==> src/rtl/dvi_tx_timing_ctrl_if.sv <==
// rtl/dvi_tx_timing_ctrl_if.sv - pixel source handshake and TMDS-side timing bundle
interface dvi_tx_timing_ctrl_if;
    logic        pix_req;
    logic        pix_valid;
    logic [23:0] pix_in;
    logic        den;
    logic        hsync;
    logic        vsync;
    logic [23:0] pixel_data;
    logic        frame_start;
    logic        line_start;

    modport master (
        output pix_req,
        input  pix_valid,
        input  pix_in,
        output den,
        output hsync,
        output vsync,
        output pixel_data,
        output frame_start,
        output line_start
    );

    modport slave (
        input  pix_req,
        output pix_valid,
        output pix_in,
        input  den,
        input  hsync,
        input  vsync,
        input  pixel_data,
        input  frame_start,
        input  line_start
    );
endinterface

==> src/rtl/dvi_tx_timing_ctrl.sv <==
// rtl/dvi_tx_timing_ctrl.sv - DVI raster timing generator with pixel fetch and underflow flag
module dvi_tx_timing_ctrl #(
    parameter int unsigned H_ACTIVE = 1920,
    parameter int unsigned H_FP     = 88,
    parameter int unsigned H_SYNC   = 44,
    parameter int unsigned H_BP     = 148,
    parameter int unsigned V_ACTIVE = 1080,
    parameter int unsigned V_FP     = 4,
    parameter int unsigned V_SYNC   = 5,
    parameter int unsigned V_BP     = 36,
    parameter bit          HS_POL   = 1'b1,
    parameter bit          VS_POL   = 1'b1
) (
    input  logic                        pixel_clock,
    input  logic                        reset_n,
    input  logic                        enable,
    input  logic                        underflow_clr,
    output logic                        underflow,
    output logic                        running,
    dvi_tx_timing_ctrl_if.master        vif
);
    localparam int unsigned H_TOTAL = H_ACTIVE + H_FP + H_SYNC + H_BP;
    localparam int unsigned V_TOTAL = V_ACTIVE + V_FP + V_SYNC + V_BP;
    localparam int unsigned HW      = $clog2(H_TOTAL);
    localparam int unsigned VW      = $clog2(V_TOTAL);

    typedef enum logic [1:0] {
        S_IDLE  = 2'd0,
        S_RUN   = 2'd1,
        S_DRAIN = 2'd2
    } state_t;

    state_t          r_state;
    state_t          w_state_nxt;
    logic [HW-1:0]   r_h_cnt;
    logic [VW-1:0]   r_v_cnt;
    logic [31:0]     w_h_ext;
    logic [31:0]     w_v_ext;
    logic            w_live;
    logic            w_h_last;
    logic            w_v_last;
    logic            w_active;
    logic            w_hs_zone;
    logic            w_vs_zone;

    logic            r_den;
    logic            r_hsync;
    logic            r_vsync;
    logic [23:0]     r_pixel_data;
    logic            r_frame_start;
    logic            r_line_start;
    logic            r_underflow;
    logic            r_running;

    assign w_h_ext   = 32'(r_h_cnt);
    assign w_v_ext   = 32'(r_v_cnt);
    assign w_live    = (r_state != S_IDLE);
    assign w_h_last  = (w_h_ext == H_TOTAL - 1);
    assign w_v_last  = (w_v_ext == V_TOTAL - 1);
    assign w_active  = w_live && (w_h_ext < H_ACTIVE) && (w_v_ext < V_ACTIVE);
    assign w_hs_zone = w_live && (w_h_ext >= H_ACTIVE + H_FP)
                              && (w_h_ext <  H_ACTIVE + H_FP + H_SYNC);
    assign w_vs_zone = w_live && (w_v_ext >= V_ACTIVE + V_FP)
                              && (w_v_ext <  V_ACTIVE + V_FP + V_SYNC);

    always_ff @(posedge pixel_clock or negedge reset_n) begin
        if (!reset_n) begin
            r_state <= S_IDLE;
        end else begin
            r_state <= w_state_nxt;
        end
    end

    // A drained frame always runs to its last pixel; re-enabling cancels the drain.
    always_comb begin
        w_state_nxt = r_state;
        unique case (r_state)
            S_IDLE: begin
                if (enable) w_state_nxt = S_RUN;
            end
            S_RUN: begin
                if (!enable) w_state_nxt = S_DRAIN;
            end
            S_DRAIN: begin
                if (enable) begin
                    w_state_nxt = S_RUN;
                end else if (w_h_last && w_v_last) begin
                    w_state_nxt = S_IDLE;
                end
            end
            default: w_state_nxt = S_IDLE;
        endcase
    end

    always_ff @(posedge pixel_clock or negedge reset_n) begin
        if (!reset_n) begin
            r_h_cnt <= '0;
            r_v_cnt <= '0;
        end else if (!w_live) begin
            r_h_cnt <= '0;
            r_v_cnt <= '0;
        end else if (w_h_last) begin
            r_h_cnt <= '0;
            r_v_cnt <= w_v_last ? '0 : r_v_cnt + VW'(1);
        end else begin
            r_h_cnt <= r_h_cnt + HW'(1);
        end
    end

    // Every timing output is the counter position of the previous cycle.
    always_ff @(posedge pixel_clock or negedge reset_n) begin
        if (!reset_n) begin
            r_den         <= 1'b0;
            r_hsync       <= ~HS_POL;
            r_vsync       <= ~VS_POL;
            r_pixel_data  <= 24'h000000;
            r_frame_start <= 1'b0;
            r_line_start  <= 1'b0;
            r_underflow   <= 1'b0;
            r_running     <= 1'b0;
        end else begin
            r_den         <= w_active;
            r_hsync       <= w_hs_zone ? HS_POL : ~HS_POL;
            r_vsync       <= w_vs_zone ? VS_POL : ~VS_POL;
            r_pixel_data  <= (w_active && vif.pix_valid) ? vif.pix_in : 24'h000000;
            r_frame_start <= w_live && (r_h_cnt == '0) && (r_v_cnt == '0);
            r_line_start  <= w_live && (r_h_cnt == '0) && (w_v_ext < V_ACTIVE);
            r_running     <= w_live;
            if (w_active && !vif.pix_valid) begin
                r_underflow <= 1'b1;
            end else if (underflow_clr) begin
                r_underflow <= 1'b0;
            end
        end
    end

    assign vif.pix_req     = w_active;
    assign vif.den         = r_den;
    assign vif.hsync       = r_hsync;
    assign vif.vsync       = r_vsync;
    assign vif.pixel_data  = r_pixel_data;
    assign vif.frame_start = r_frame_start;
    assign vif.line_start  = r_line_start;
    assign underflow       = r_underflow;
    assign running         = r_running;
endmodule

==> src/flat_wrapper.sv <==
// flat-port wrapper written by rule: the top's interface ports become plain ports
module dvi_tx_timing_ctrl_flat 
#(
    parameter int unsigned H_ACTIVE = 1920,
    parameter int unsigned H_FP     = 88,
    parameter int unsigned H_SYNC   = 44,
    parameter int unsigned H_BP     = 148,
    parameter int unsigned V_ACTIVE = 1080,
    parameter int unsigned V_FP     = 4,
    parameter int unsigned V_SYNC   = 5,
    parameter int unsigned V_BP     = 36,
    parameter bit          HS_POL   = 1'b1,
    parameter bit          VS_POL   = 1'b1
)
  (pixel_clock, reset_n, enable, underflow_clr, underflow, running, vif_pix_req, vif_pix_valid, vif_pix_in, vif_den, vif_hsync, vif_vsync, vif_pixel_data, vif_frame_start, vif_line_start);
  dvi_tx_timing_ctrl_if vif_i ();
  input  logic pixel_clock;
  input  logic reset_n;
  input  logic enable;
  input  logic underflow_clr;
  output logic underflow;
  output logic running;
  output wire logic [$bits(vif_i.pix_req)-1:0] vif_pix_req;
  input wire logic [$bits(vif_i.pix_valid)-1:0] vif_pix_valid;
  input wire logic [$bits(vif_i.pix_in)-1:0] vif_pix_in;
  output wire logic [$bits(vif_i.den)-1:0] vif_den;
  output wire logic [$bits(vif_i.hsync)-1:0] vif_hsync;
  output wire logic [$bits(vif_i.vsync)-1:0] vif_vsync;
  output wire logic [$bits(vif_i.pixel_data)-1:0] vif_pixel_data;
  output wire logic [$bits(vif_i.frame_start)-1:0] vif_frame_start;
  output wire logic [$bits(vif_i.line_start)-1:0] vif_line_start;
  assign vif_pix_req = vif_i.pix_req;
  assign vif_i.pix_valid = vif_pix_valid;
  assign vif_i.pix_in = vif_pix_in;
  assign vif_den = vif_i.den;
  assign vif_hsync = vif_i.hsync;
  assign vif_vsync = vif_i.vsync;
  assign vif_pixel_data = vif_i.pixel_data;
  assign vif_frame_start = vif_i.frame_start;
  assign vif_line_start = vif_i.line_start;
  dvi_tx_timing_ctrl #(.H_ACTIVE(H_ACTIVE), .H_FP(H_FP), .H_SYNC(H_SYNC), .H_BP(H_BP), .V_ACTIVE(V_ACTIVE), .V_FP(V_FP), .V_SYNC(V_SYNC), .V_BP(V_BP), .HS_POL(HS_POL), .VS_POL(VS_POL)) u_core (.pixel_clock(pixel_clock), .reset_n(reset_n), .enable(enable), .underflow_clr(underflow_clr), .underflow(underflow), .running(running), .vif(vif_i));
endmodule
==> config.mk <==
export PLATFORM = asap7
export DESIGN_NAME = dvi_tx_timing_ctrl_flat
export DESIGN_NICKNAME = d
export VERILOG_FILES = /design/src/rtl/dvi_tx_timing_ctrl_if.sv /design/src/rtl/dvi_tx_timing_ctrl.sv /design/src/flat_wrapper.sv
export SDC_FILE = /design/constraint.sdc
export NUM_CORES = 1
export LEC_CHECK = 0
export ABC_AREA = 1
export BUFFER_PORTS_ARGS = -buffer_cell BUFx2_ASAP7_75t_R
export CORE_AREA = 1 1 8.1 11.8
export CORNER = BC
export CTS_CLUSTER_SIZE = 30
export DETAILED_ROUTE_END_ITERATION = 8
export DIE_AREA = 0 0 9.1 12.8
export HOLD_SLACK_MARGIN = 5.0
export PLACE_DENSITY = 0.87
export SLEW_MARGIN = 20
export SYNTH_ARGS = -nofsm -noshare
export SYNTH_HDL_FRONTEND = slang
export SYNTH_SLANG_ARGS = --single-unit
export TNS_END_PERCENT = 50
==> constraint.sdc <==
# times in ps, capacitances in fF
create_clock -name pixel_clock -period 360 [get_ports pixel_clock]
set_input_delay 36 -clock pixel_clock [delete_from_list [all_inputs] [get_ports pixel_clock]]
set_output_delay 36 -clock pixel_clock [all_outputs]
set_load 5 [all_outputs]
# == After elaboration in Yosys (flattened, before gate mapping) ==
# Index checks and enable logic that the tools add are counted.
# classes
n_addsub,2
multipliers,0
div,0
magnitude_cmp,6
eq_ne,8
shifts,0
n_mux,15
n_bitwise,0
n_reduce_logical,19
# ops
operator,count
11-bit 2-to-1 mux,3
12-bit 2-to-1 mux,2
24-bit 2-to-1 mux,1
11-bit less-than comparator (second input constant),2
12-bit by 1-bit adder with 12-bit output (second input constant),1
12-bit equality test (second input constant),1
12-bit by 11-bit >= comparator with 1-bit output (second input constant),1
1-bit logical AND,12
12-bit zero test,1
12-bit by 11-bit less-than comparator with 1-bit output (second input constant),1
12-bit less-than comparator (second input constant),1
11-bit by 1-bit adder with 11-bit output (second input constant),1
11-bit equality test (second input constant),1
11-bit >= comparator (second input constant),1
11-bit zero test,1
2-bit 2-to-1 mux,4
2-bit != test (second input constant),3
2-bit case mux with 3 select lines,1
1-bit 2-to-1 mux,4
2-bit nonzero test,2
3-bit by 2-bit != test with 1-bit output (second input constant),1
3-bit AND reduction,1
2-bit by 1-bit equality test with 1-bit output (second input constant),1
2-bit equality test (second input constant),1
2 further kinds,2
# totals
ff_bits,56
latch_bits,0
ramBits,0
romBits,0
memories,0

# == Longest topological paths before layout ==
# Gate-level depths: netlist (run 1).
# depth
ltp_word,5
ltp_mapped,8

# == Worst setup path before layout (run 1) ==
# No wires, ideal clock.
# synth_path
path_kind,register to output
startpoint,register u_core.r_v_cnt[8]
endpoint,output port vif_pix_req
arrival_ps,147.3
t_required_ps,324.0
slack_ps,176.7
stages_incl_launch_ff,6
n_path_buf,1
cell_sequence,DFFASRHQNx1 > NAND3x2 > NOR2x1 > AOI21x1 > NOR2x2 > BUFx12f
# synth_between
elab_chain_cells,2
# synth_lines
element,line,source
start: declaration,dvi_tx_timing_ctrl.sv:36,logic [VW-1:0] r_v_cnt;
start signal: assignment,dvi_tx_timing_ctrl.sv:104,r_v_cnt <= w_v_last ? '0 : r_v_cnt + VW'(1);
11-bit less-than comparator,dvi_tx_timing_ctrl.sv:60,assign w_active = w_live && (w_h_ext < H_ACTIVE) && (w_v_ext < V_ACTIVE);
1-bit logical AND,dvi_tx_timing_ctrl.sv:60,
end: declaration,flat_wrapper.sv:23,output wire logic [$bits(vif_i.pix_req)-1:0] vif_pix_req;
# Every way passes these cells.

# == Worst setup path after layout (run 1) ==
# layout_path
startpoint,register u_core.r_v_cnt[7]
endpoint,output port vif_pix_req
# Same word-level chain as after synthesis.

==> results of run 1 <==
==> cells in the final DEF, fill, tap and decap left out, types with 2 or more instances in the layout <==
cell type / Yosys / routed
AO21x1: 10 / 10
NOR2x2: 5 / 5
BUFx2: 3 / 83
DFFASRHQNx1: 56 / 56
OR3x1: 5 / 5
AND2x2: 7 / 7
NOR3x1: 2 / 2
INVx2: 7 / 7
OA21x2: 3 / 3
OR2x2: 5 / 5
NOR2x1: 25 / 25
AOI21x1: 12 / 12
TIEHIx1: 1 / 56
AND3x1: 17 / 17
NAND2x1: 25 / 25
OAI21x1: 12 / 12
XOR2x2: 3 / 3
AND3x4: 18 / 18
NAND3x1: 4 / 4
INVx1: 50 / 50
OR4x1: 4 / 4
==> cells by family after synthesis <==
family	count (synthesis)
xor gates and xnor gates	4
AOI/OAI and AO/OA	41
and+or+nand+nor	121
buffers and inverters	65
other	1
DFF	56
==> registers in the layout (all words and copies together) (netlist names) <==
register,count
u_core.r_h_cnt,12
u_core.r_state,2
u_core.r_v_cnt,11
u_core.running,1
u_core.underflow,1
u_core.vif.den,1
u_core.vif.frame_start,1
u_core.vif.hsync,1
u_core.vif.line_start,1
u_core.vif.pixel_data,24
u_core.vif.vsync,1
==> what timing repair did <==
action	CTS	global route
hold buffers	7	10
hold endpoints to repair	7	10
setup buffers	0	0
endpoints found under the setup margin	0	0
==> final timing paths <==
check | cells after the start | from | to
max in group asynchronous | 1 | reset_n | u_core.r_v_cnt[6]
setup reg to reg | 6 | u_core.r_state[0] | u_core.r_v_cnt[5]
hold reg to reg | 1 | u_core.r_v_cnt[6] | u_core.r_v_cnt[6]
hold / removal | 2 | vif_pix_in[7] | u_core.vif.pixel_data[7]
min in group asynchronous | 1 | reset_n | u_core.vif.pixel_data[18]
setup / recovery | 5 | u_core.r_v_cnt[7] | vif_pix_req
==> layout make-up <==
class	count	area, um^2	area share [%]
multi-input combinational	166	18.9	35.2
inverter	58	2.67	4.96
sequential	56	21.2	39.4
timing repair buffer	77	5.61	10.4
tap	78	2.27	4.22
clock buffer	7	0.671	1.25
tie	56	2.45	4.55
==> worst max-delay path, delay by kind of cell, from the launching register on <==
family	cells	cell delay, ps
compound gates	1	18
flops	1	67
buf+inv	1	36
simple gates	3	77
==> metrics by stage <==
step | power, mW | utilization (%) | setup WS (ps) | instance area, um^2 | hold WS (ps)
2_1_floorplan | 0.250 | - | 177 | 46.2 | 19.1
3_3_place_gp | 0.273 | 69.7 | 131 | 51.9 | 45.0
3_5_place_dp | 0.274 | 69.7 | 129 | 51.9 | 45.2
4_1_cts | 0.382 | 71.3 | 76.9 | 53.1 | 6.69
5_1_grt | 0.397 | 72.3 | 64.6 | 53.8 | 5.12
6_report | 0.383 | 72.3 | 77.9 | 53.8 | 7.17
==> routing by layer <==
metal,vias up,global-route usage (%),wire (um)
M4,38,2.46,87
M6,0,0,0
M7,-,0,0
M2,1499,16.7,211
M3,164,18.8,432
M1,1104,-,-
M5,0,3.41,34
==> power breakdown <==
part,switching (mW),leakage [nW],total (mW),internal [mW]
clock,0.0678,0.489,0.109,0.0415
sequential,0.00701,5.86,0.170,0.163
combinational,0.0643,18.4,0.104,0.0396
total,0.139,24.7,0.383,0.244
==> summary.md, run 1 <==
| Metric | Value |
|---|---|
| Status | finished clean |
| Max incr delay on CP | 67 ps |
| IR Drop Worst-Case VDD | about 0.0024 V |
| Fmax achieved | between 3000 and 4000 MHz |
| # rows | 39 |
| Diode count | 0 |
| Type of origin of the critical path | register |
| Max Cap Viol | 0 |
| Post-synthesis sequential area ratio | between 40 and 50% |
| Root buf cell | BUFx2 |
| RSZ-0062 raised after global routing | no |
| Routed Wire Length | about 770 um |
| Final hold violations | 0 |
| Slew Limit Headroom | a little over two fifths |
| Die Width | 9.10 um |
| Non-filler cells, final | between 400 and 500 |
| Leakage | between 20 and 25 nW |
| Placed Cells | 474 |
| Largest family of logic cells by synthesized area | simple AND/OR/NAND/NOR gates |
| Area of the die | approximately 120 um^2 |
| First-pass GRT wire length | about 1300 um |
| Detailed Routing Iterations Pass 1 | 4 |
| Main synth FF type | DFFASRHQNx1 |
| Via density | about 5.6 |
| Initial drt markers | 43 |
| Synthesis Warnings | 1 |
| Fraction of layout cells with a size suffix above 1 | roughly a third |
| Worst Hold Class | in -> reg |
| FF+latch count, synth | 56 |
| Port Buffers | 60 |
| Htree depth | 2 |
| Count of final setup violators | 0 |
| Grt ovf | 0 |
| PD cells | 7110 nW/um^2 |
| Wire length per cell after detailed routing | approximately 1.5 um |
| CTS clk-pin slew, worst paths | ~32 ps |
| Synth top cells by count | DFFASRHQNx1, INVx1, NAND2x1, NOR2x1, AND3x4 |
| Remaining DRCs | 0 |
| Post-synthesis xor/xnor area fraction | around 1.5% |
| Kind of critical path | reg -> out |
| Crit end category | primary output |
| Gpl congestion | about 0.53 |
| Yosys top cell area share | between 40% and 50% |
| Count leader, synth | DFFASRHQNx1 |
| Mapped Area | ~44 um^2 |
| Area share of fa/ha/maj cells after synthesis | 0% |
| Fin Clk Skew | ~4.7 ps |
| Nets | 449 |
| Initial Utilization | about three fifths |
| Critical path fanouts, max | 27 |
| Crit path max-delay cell type | DFFASRHQNx1 |
| Area contributors post-synth | DFFASRHQNx1, AND3x4, INVx1 |
| Slew @ Worst Pin | between 150 and 200 ps |
| TritonCTS clock tree | done |
| All-layer global routing usage | approximately 8.5% |
| Synthesized area per cell | between 0.15 and 0.2 um^2 |
| Compound-gate portion of the synthesized area | about a tenth |
| IO Count | 61 |
| Sink Count | 56 |
| Dpl hpwl | 596 um |
| Final period utilization | around four fifths |
| Setup TNS | 0 ps |
| Max Slew Vio Count | 0 |
| Cells after synthesis | roughly 290 |
| Area growth syn-to-layout | 22.9% |
| Fill cells | between 300 and 400 |
| Reg2Reg Setup Slack | 124 ps |
| Clock Path Buffers | 2 |
| Crit path arrival time | ~250 ps |
| Core area | roughly 74 um^2 |
| Min cycle time layout | ~280 ps |
| Routed via count | around 2,800 |
| Die Height | 12.8 um |
| Cell variety after synth | 33 |
| DRT antenna net count | 0 |
| Largest net degree at the start of global routing | 57 |
| Post-CTS Resized | 0 |
| CTS buffer count | 5 |
| Post-synth top area cell | DFFASRHQNx1 |
| Required @ worst endpoint | around 320 ps |
| Simple-Gate Fraction of Synth Area | 31.5% |
| Vias in the first global route | roughly 2,700 |
| Critical-path cell list | NAND3x2, NOR2x1, AOI21x1, NOR2x2, BUFx2 |
| Skew-Pair Late Insertion Delay | 43 ps |
| FFs w/ async S/R, synth | 100% |
No activity file was read; power rests on OpenSTA's default activity.
==> inputs of run 2 (changes only) <==
- CORE_AREA: 1 1 8.1 11.8 -> 1 1 8.7 12.7
- DIE_AREA: 0 0 9.1 12.8 -> 0 0 9.7 13.7
- PLACE_DENSITY: 0.87 -> 0.79
- clock period: 360 -> 230 ps (I/O delays scaled with it)
==> run 2 against run 1 <==
Setup slack worse by 72 ps; critical endpoint unchanged; wire length increased by 16%; first-iteration DRC count rose by 14%; cell area is 7.3% higher.
==> summary.md, run 2 (synthesized netlist as in run 1, its figures left out) <==
| Metric | Value |
|---|---|
| Status | finished clean |
| Final hold violations | 0 (unchanged) |
| Routed Wire Length | 891 um (+16%) |
| Hold Crit Start | enable |
| Htree depth | 2 (unchanged) |
| Finished layout cell area | 57.8 um^2 (+7.3%) |
| Critical path origin | u_core.r_v_cnt[7] |
| Port Buffers | 60 (unchanged) |
| RSZ-0062 raised after global routing | no |
| Max Cap Viol | 0 (unchanged) |
| Gpl congestion | 0.523 (-0.76%) |
| Kind of critical path | reg -> out |
| Worst path bufs/invs | 1 (unchanged) |
| IO Count | 61 (unchanged) |
| Internal power | 420 uW (+72%) |
| Crit end category | primary output |
| Top delay family on crit path | flip-flops |
| Fmax achieved | around 4500 MHz |
| M3 usage | 19.8% (+1.0 points) |
| Clock Path Buffers | 2 (unchanged) |
| Place WS | 38.3 ps (-90.3 ps) |
| Min cycle time layout | around 220 ps |
| IR Drop Worst-Case VDD | 0.00577 V (+140%) |
| DRT antenna net count | 0 (unchanged) |
| Area of the die | 133 um^2 (+14%) |
| TritonCTS clock tree | done |
| Skew-Pair Late Insertion Delay | 46 ps (+3 ps) |
| Setup TNS | 0 ps (unchanged) |
| Wire length per cell after detailed routing | 1.62 um (+5.5%) |
| First-pass GRT wire length | 1430 um (+14%) |
| Worst hold path depth | 5 (+3) |
| CTS clk-pin slew, worst paths | 24 ps (-9 ps) |
| R2r startpoint | u_core.r_v_cnt[3] |
| Worst R2R End | u_core.vif.pixel_data[9] |
| R2R depth | 7 (+1) |
| Count of final setup violators | 0 (unchanged) |
| Required @ worst endpoint | 207 ps (-117 ps) |
| All-layer global routing usage | 8.28% (-0.22 points) |
| Post-CTS Resized | 0 (unchanged) |
| Flop pwr share | 40.1% (-4.2 points) |
| Die Width | 9.70 um (+6.6%) |
| Core area | 89.0 um^2 (+20%) |
| Grt ovf | 0 (unchanged) |
| PD cells | 11,500 nW/um^2 (+61%) |
| Fin Clk Skew | 4.37 ps (-0.314 ps) |
| Slew Limit Headroom | 71.2% (+29 points) |
| Crit path max-delay cell type | DFFASRHQNx1 |
| Crit path arrival time | 201 ps (-45 ps) |
| Number of flip-flops in the largest register | 24 (unchanged) |
| Slew @ Worst Pin | 92.2 ps (-91.5 ps) |
| Grt M4 use | 1.74% (-0.72 points) |
| Final period utilization | a little over nine tenths |
| Dpl hpwl | 622 um (+4.4%) |
| Max Slew Vio Count | 0 (unchanged) |
| Dpl cell area | 52.7 um^2 (+1.4%) |
| Type of origin of the critical path | register |
| Leakage | 27.0 nW (+9.3%) |
| GR M2 Demand/Resource | 15.8% (-0.85 points) |
| Reg2Reg Setup Slack | 32 ps (-91 ps) |
| Fraction of layout cells with a size suffix above 1 | 39.3% (+6.2 points) |
| Initial Utilization | 49.2% (-9.6 points) |
| Sink Count | 56 (unchanged) |
| Routed via count | 3,124 (+11%) |
| Root buf cell | BUFx4 |
| Remaining DRCs | 0 (unchanged) |
| Max incr delay on CP | 66 ps (about the same) |
| Largest net degree at the start of global routing | 29 (-49%) |
| Hold endpoint | u_core.r_state[1] |
| Leading cell type in the layout, fill and taps excluded | BUFx2 |
| # rows | 43 (+10%) |
| Area growth syn-to-layout | 31.9% |
| Setup WS post-layout | 5.74 ps (-72.2 ps) |
| Switching power | 243 uW (+75%) |
| Initial drt markers | 49 (+14%) |
| Worst Hold Class | in -> reg |
| Vias in the first global route | 3,031 (+13%) |
| Total power | 663 uW (+73%) |
| Clock power frac | 32.3% (+3.8 points) |
| Critical-path cell list | NAND3x2, NOR2x1, AOI21x1, NOR2x2, BUFx2 |
| Switching portion of total power | 36.7% (+0.34 points) |
| Detailed Routing Iterations Pass 1 | 2 (-2) |
| Combinational power share | 27.6% (+0.5 points) |
| Nets | 491 (+9.4%) |
| Via density | 5.69 (+1.0%) |
| # Post-CTS Setup Buffers | 0 (unchanged) |
| Busiest layer in global routing | M3 |
| Die Height | 13.7 um (+7.0%) |
| Most frequent cells in the layout | BUFx2, DFFASRHQNx1, TIEHIx1 |
| CTS buffer count | 5 (unchanged) |
| Critical path fanouts, max | 6 (-78%) |
| Diode count | 0 (unchanged) |
## run 2: cell types whose count changed in the layout (fill, tap and decap cells not counted)
cell / change
CKINVDCx5p33: +1
BUFx4: +5
BUFx6f: +1
INVx4: +1
BUFx2: +31
BUFx3: +4
## run 2: how the worst max path moves through the flow
stage / endpoint / slack [ps] / depth (start not counted)
final: vif_pix_req / 6 / 5
after global placement: u_core.vif.pixel_data[10] / 41 / 7
after CTS: vif_pix_req / 7 / 5
after floorplan: u_core.vif.pixel_data[13] / 48 / 7
after detailed placement: u_core.vif.pixel_data[9] / 38 / 7
after global routing: vif_pix_req / 0.9 / 5
## run 2: power groups by stage
stage	Clock (mW)	Sequential, mW	Combinational, mW
global placement	0	0.273	0.160
CTS	0.216	0.266	0.181
floorplan	0	0.272	0.120
global route	0.225	0.267	0.190
detailed placement	0	0.273	0.161
finish	0.214	0.266	0.183
## run 2: through the flow
step / hold WS, ps / std cells / utilization (%)
floorplan: 6.10 / 343 / -
global placement: 35.2 / 487 / 59.2
detailed placement: 35.2 / 487 / 59.2
CTS: 5.06 / 547 / 64.7
global route: 5.04 / 549 / 64.9
finish: 5.66 / 549 / 64.9
## run 2: timing repair
item | CTS | global route
endpoints found under the hold margin | 55 | 2
endpoints found under the setup margin | 0 | 0
hold buffers | 52 | 2
## run 2: area by class of cell
type	count	area, um^2
sequential	56	21.2
clock buffer	6	0.744
multi-input combinational	166	18.9
tap	86	2.51
tie	56	2.45
timing repair buffer	119	8.81
clock inverter	2	0.408
fill	426	31.3
inverter	58	2.67
## run 2: per-layer routing
| layer | routed length (um) | vias to the layer above |
|---|---|---|
| M1 | - | 1189 |
| M2 | 290 | 1750 |
| M3 | 520 | 166 |
| M4 | 58 | 19 |
| M5 | 22 | 0 |
| M6 | 0 | 0 |
| M7 | 0 | - |
## run 2: worst min-delay path, cell delays in order
cell,delay (ps)
BUFx2,10
BUFx2,13
NOR2x1,8
OAI21x1,6
AOI21x1,5
==> inputs of run 3 (changes only) <==
- RECOVER_POWER: default -> 25
==> run 3 against run 2 <==
Via count unchanged; clock power is essentially flat; register-to-register slack barely moved; first-iteration DRC count unchanged; flip-flop and latch count is the same; critical endpoint unchanged.
==> summary.md, run 3 (synthesized netlist as in run 1, its figures left out) <==
| Metric | Value |
|---|---|
| Remaining DRCs | 0 (unchanged) |
| Worst Hold Class | in -> reg |
| Detailed Routing Iterations Pass 1 | 2 (unchanged) |
| Htree depth | 2 (unchanged) |
| Gpl congestion | 0.523 (unchanged) |
| Fill cells | 428 (+0.47%) |
| Leakage | 27.0 nW (-0.32%) |
| Initial Utilization | 49.2% (unchanged) |
| Min cycle time layout | 224 ps (+0.00970 ps) |
| Core area | 89.0 um^2 (unchanged) |
| Final period utilization | 97.5% (about the same) |
| Fmax achieved | 4460 MHz (about the same) |
| Root buf cell | BUFx4 |
| Max Cap Viol | 0 (unchanged) |
| First-pass GRT wire length | 1430 um (unchanged) |
| Number of flip-flops in the largest register | 24 (unchanged) |
| Clock Path Buffers | 2 (unchanged) |
| Hold Crit Start | enable |
| Skew-Pair Late Insertion Delay | 46 ps (about the same) |
| R2r startpoint | u_core.r_v_cnt[3] |
| Wire length per cell after detailed routing | 1.62 um (+0.11%) |
| IR Drop Worst-Case VDD | 0.00577 V (about the same) |
| Max Slew Vio Count | 0 (unchanged) |
| Via density | 5.69 (unchanged) |
| All-layer global routing usage | 8.28% (unchanged) |
| Finished layout cell area | 57.7 um^2 (-0.13%) |
| Crit path arrival time | 201 ps (about the same) |
| Status | finished clean |
| RSZ-0062 raised after global routing | no |
| Worst hold path depth | 5 (unchanged) |
| Post-CTS Resized | 0 (unchanged) |
| Slew Limit Headroom | 69.1% (-2.1 points) |
| Die Height | 13.7 um (unchanged) |
| Type of origin of the critical path | register |
| Nets | 491 (unchanged) |
| Leading cell type in the layout, fill and taps excluded | BUFx2 |
| Required @ worst endpoint | 207 ps (about the same) |
| Grt ovf | 0 (unchanged) |
| Critical-path cell list | NAND3x2, NOR2x1, AOI21x1, NOR2x2, BUFx2 |
| Crit path max-delay cell type | DFFASRHQNx1 |
| # rows | 43 (unchanged) |
| Vias in the first global route | 3,031 (unchanged) |
| Routed Wire Length | 892 um (+0.11%) |
| PD cells | 11,500 nW/um^2 (about the same) |
| Final hold violations | 0 (unchanged) |
| Crit end category | primary output |
| Dpl cell area | 52.7 um^2 (unchanged) |
| Reg2Reg Setup Slack | 32 ps (about the same) |
| Diode count | 0 (unchanged) |
| Area growth syn-to-layout | 31.7% |
| DRT antenna net count | 0 (unchanged) |
| CTS clk-pin slew, worst paths | 24 ps (about the same) |
| Critical path fanouts, max | 6 (unchanged) |
| Sink Count | 56 (unchanged) |
| Kind of critical path | reg -> out |
| Max incr delay on CP | 66 ps (about the same) |
| Dpl hpwl | 622 um (unchanged) |
| TritonCTS clock tree | done |
| Largest net degree at the start of global routing | 29 (unchanged) |
| Most frequent cells in the layout | BUFx2, DFFASRHQNx1, TIEHIx1 |
| R2R depth | 7 (unchanged) |
| Fin Clk Skew | 4.37 ps (unchanged) |
| Slew @ Worst Pin | 99.0 ps (+6.75 ps) |
| Worst R2R End | u_core.vif.pixel_data[9] |
| Initial drt markers | 49 (unchanged) |
| Die Width | 9.70 um (unchanged) |
| CTS buffer count | 5 (unchanged) |
| IO Count | 61 (unchanged) |
| Routed via count | 3,124 (unchanged) |
| Fraction of layout cells with a size suffix above 1 | 39.3% (unchanged) |
| Hold endpoint | u_core.r_state[1] |
| Count of final setup violators | 0 (unchanged) |
| Setup TNS | 0 ps (unchanged) |
| Area of the die | 133 um^2 (unchanged) |
| Port Buffers | 60 (unchanged) |
[run 3: cell types whose count changed in the layout (fill, tap and decap cells not counted)]
cell    change
BUFx6f      -1
BUFx2       +1
[run 3: power breakdown]
part	switching [mW]	internal [mW]	leakage [nW]
clock	0.125	0.0893	0.768
sequential	0.0113	0.254	5.86
combinational	0.107	0.0757	20.3
[run 3: worst max-delay path by stage]
stage,start,to,slack [ps],cells after the start
after CTS,u_core.r_v_cnt[7],vif_pix_req,7,5
after floorplan,u_core.r_v_cnt[3],u_core.vif.pixel_data[13],48,7
after detailed placement,u_core.r_v_cnt[3],u_core.vif.pixel_data[9],38,7
after global placement,u_core.r_v_cnt[3],u_core.vif.pixel_data[10],41,7
after global routing,u_core.r_v_cnt[7],vif_pix_req,0.9,5
final,u_core.r_v_cnt[7],vif_pix_req,6,5
[run 3: what timing repair did]
item | in CTS | in global routing
setup buffers | 0 | 0
endpoints found under the hold margin | 55 | 2
hold buffers | 52 | 2
[run 3: area by class of cell]
cell class | count | area (um^2) | share of cell area [%]
clock buffers | 6 | 0.744 | 1.29
multi-input cells | 166 | 18.9 | 32.8
tie cells | 56 | 2.45 | 4.25
repair buffers | 119 | 8.73 | 15.1
well taps | 86 | 2.51 | 4.35
clock inverters | 2 | 0.408 | 0.708
flip-flops and latches | 56 | 21.2 | 36.8
inverters | 58 | 2.67 | 4.63
[run 3: metal layers]
metal  routed length, um  share of wire, %  vias up  GRT usage (%)
M7                     0                 0        -              0
M6                     0                 0        0              0
M5                    22               2.5        0           2.36
M4                    59               6.6       19           1.74
M3                   520                58      166           19.8
M2                   290                33     1750           15.8
M1                     -                 -     1189              -
[run 3: critical path, delay by kind of cell, from the launching register on]
| kind | cells | cell delay (ps) |
|---|---|---|
| buffers and inverters | 1 | 22 |
| AO/OA/AOI/OAI | 1 | 19 |
| AND/OR/NAND/NOR | 3 | 47 |
| flip-flops | 1 | 66 |
[run 3: per-stage QoR]
stage | power, mW | hold slack [ps] | utilization, % | instances | setup WS (ps)
final | 0.663 | 5.66 | 64.8 | 549 | 5.73
after global routing | 0.682 | 5.04 | 64.8 | 549 | 0.909
after CTS | 0.662 | 5.06 | 64.7 | 547 | 6.69
after detailed placement | 0.434 | 35.2 | 59.2 | 487 | 38.3
after global placement | 0.433 | 35.2 | 59.2 | 487 | 40.9
after floorplan | 0.392 | 6.10 | - | 343 | 48.1
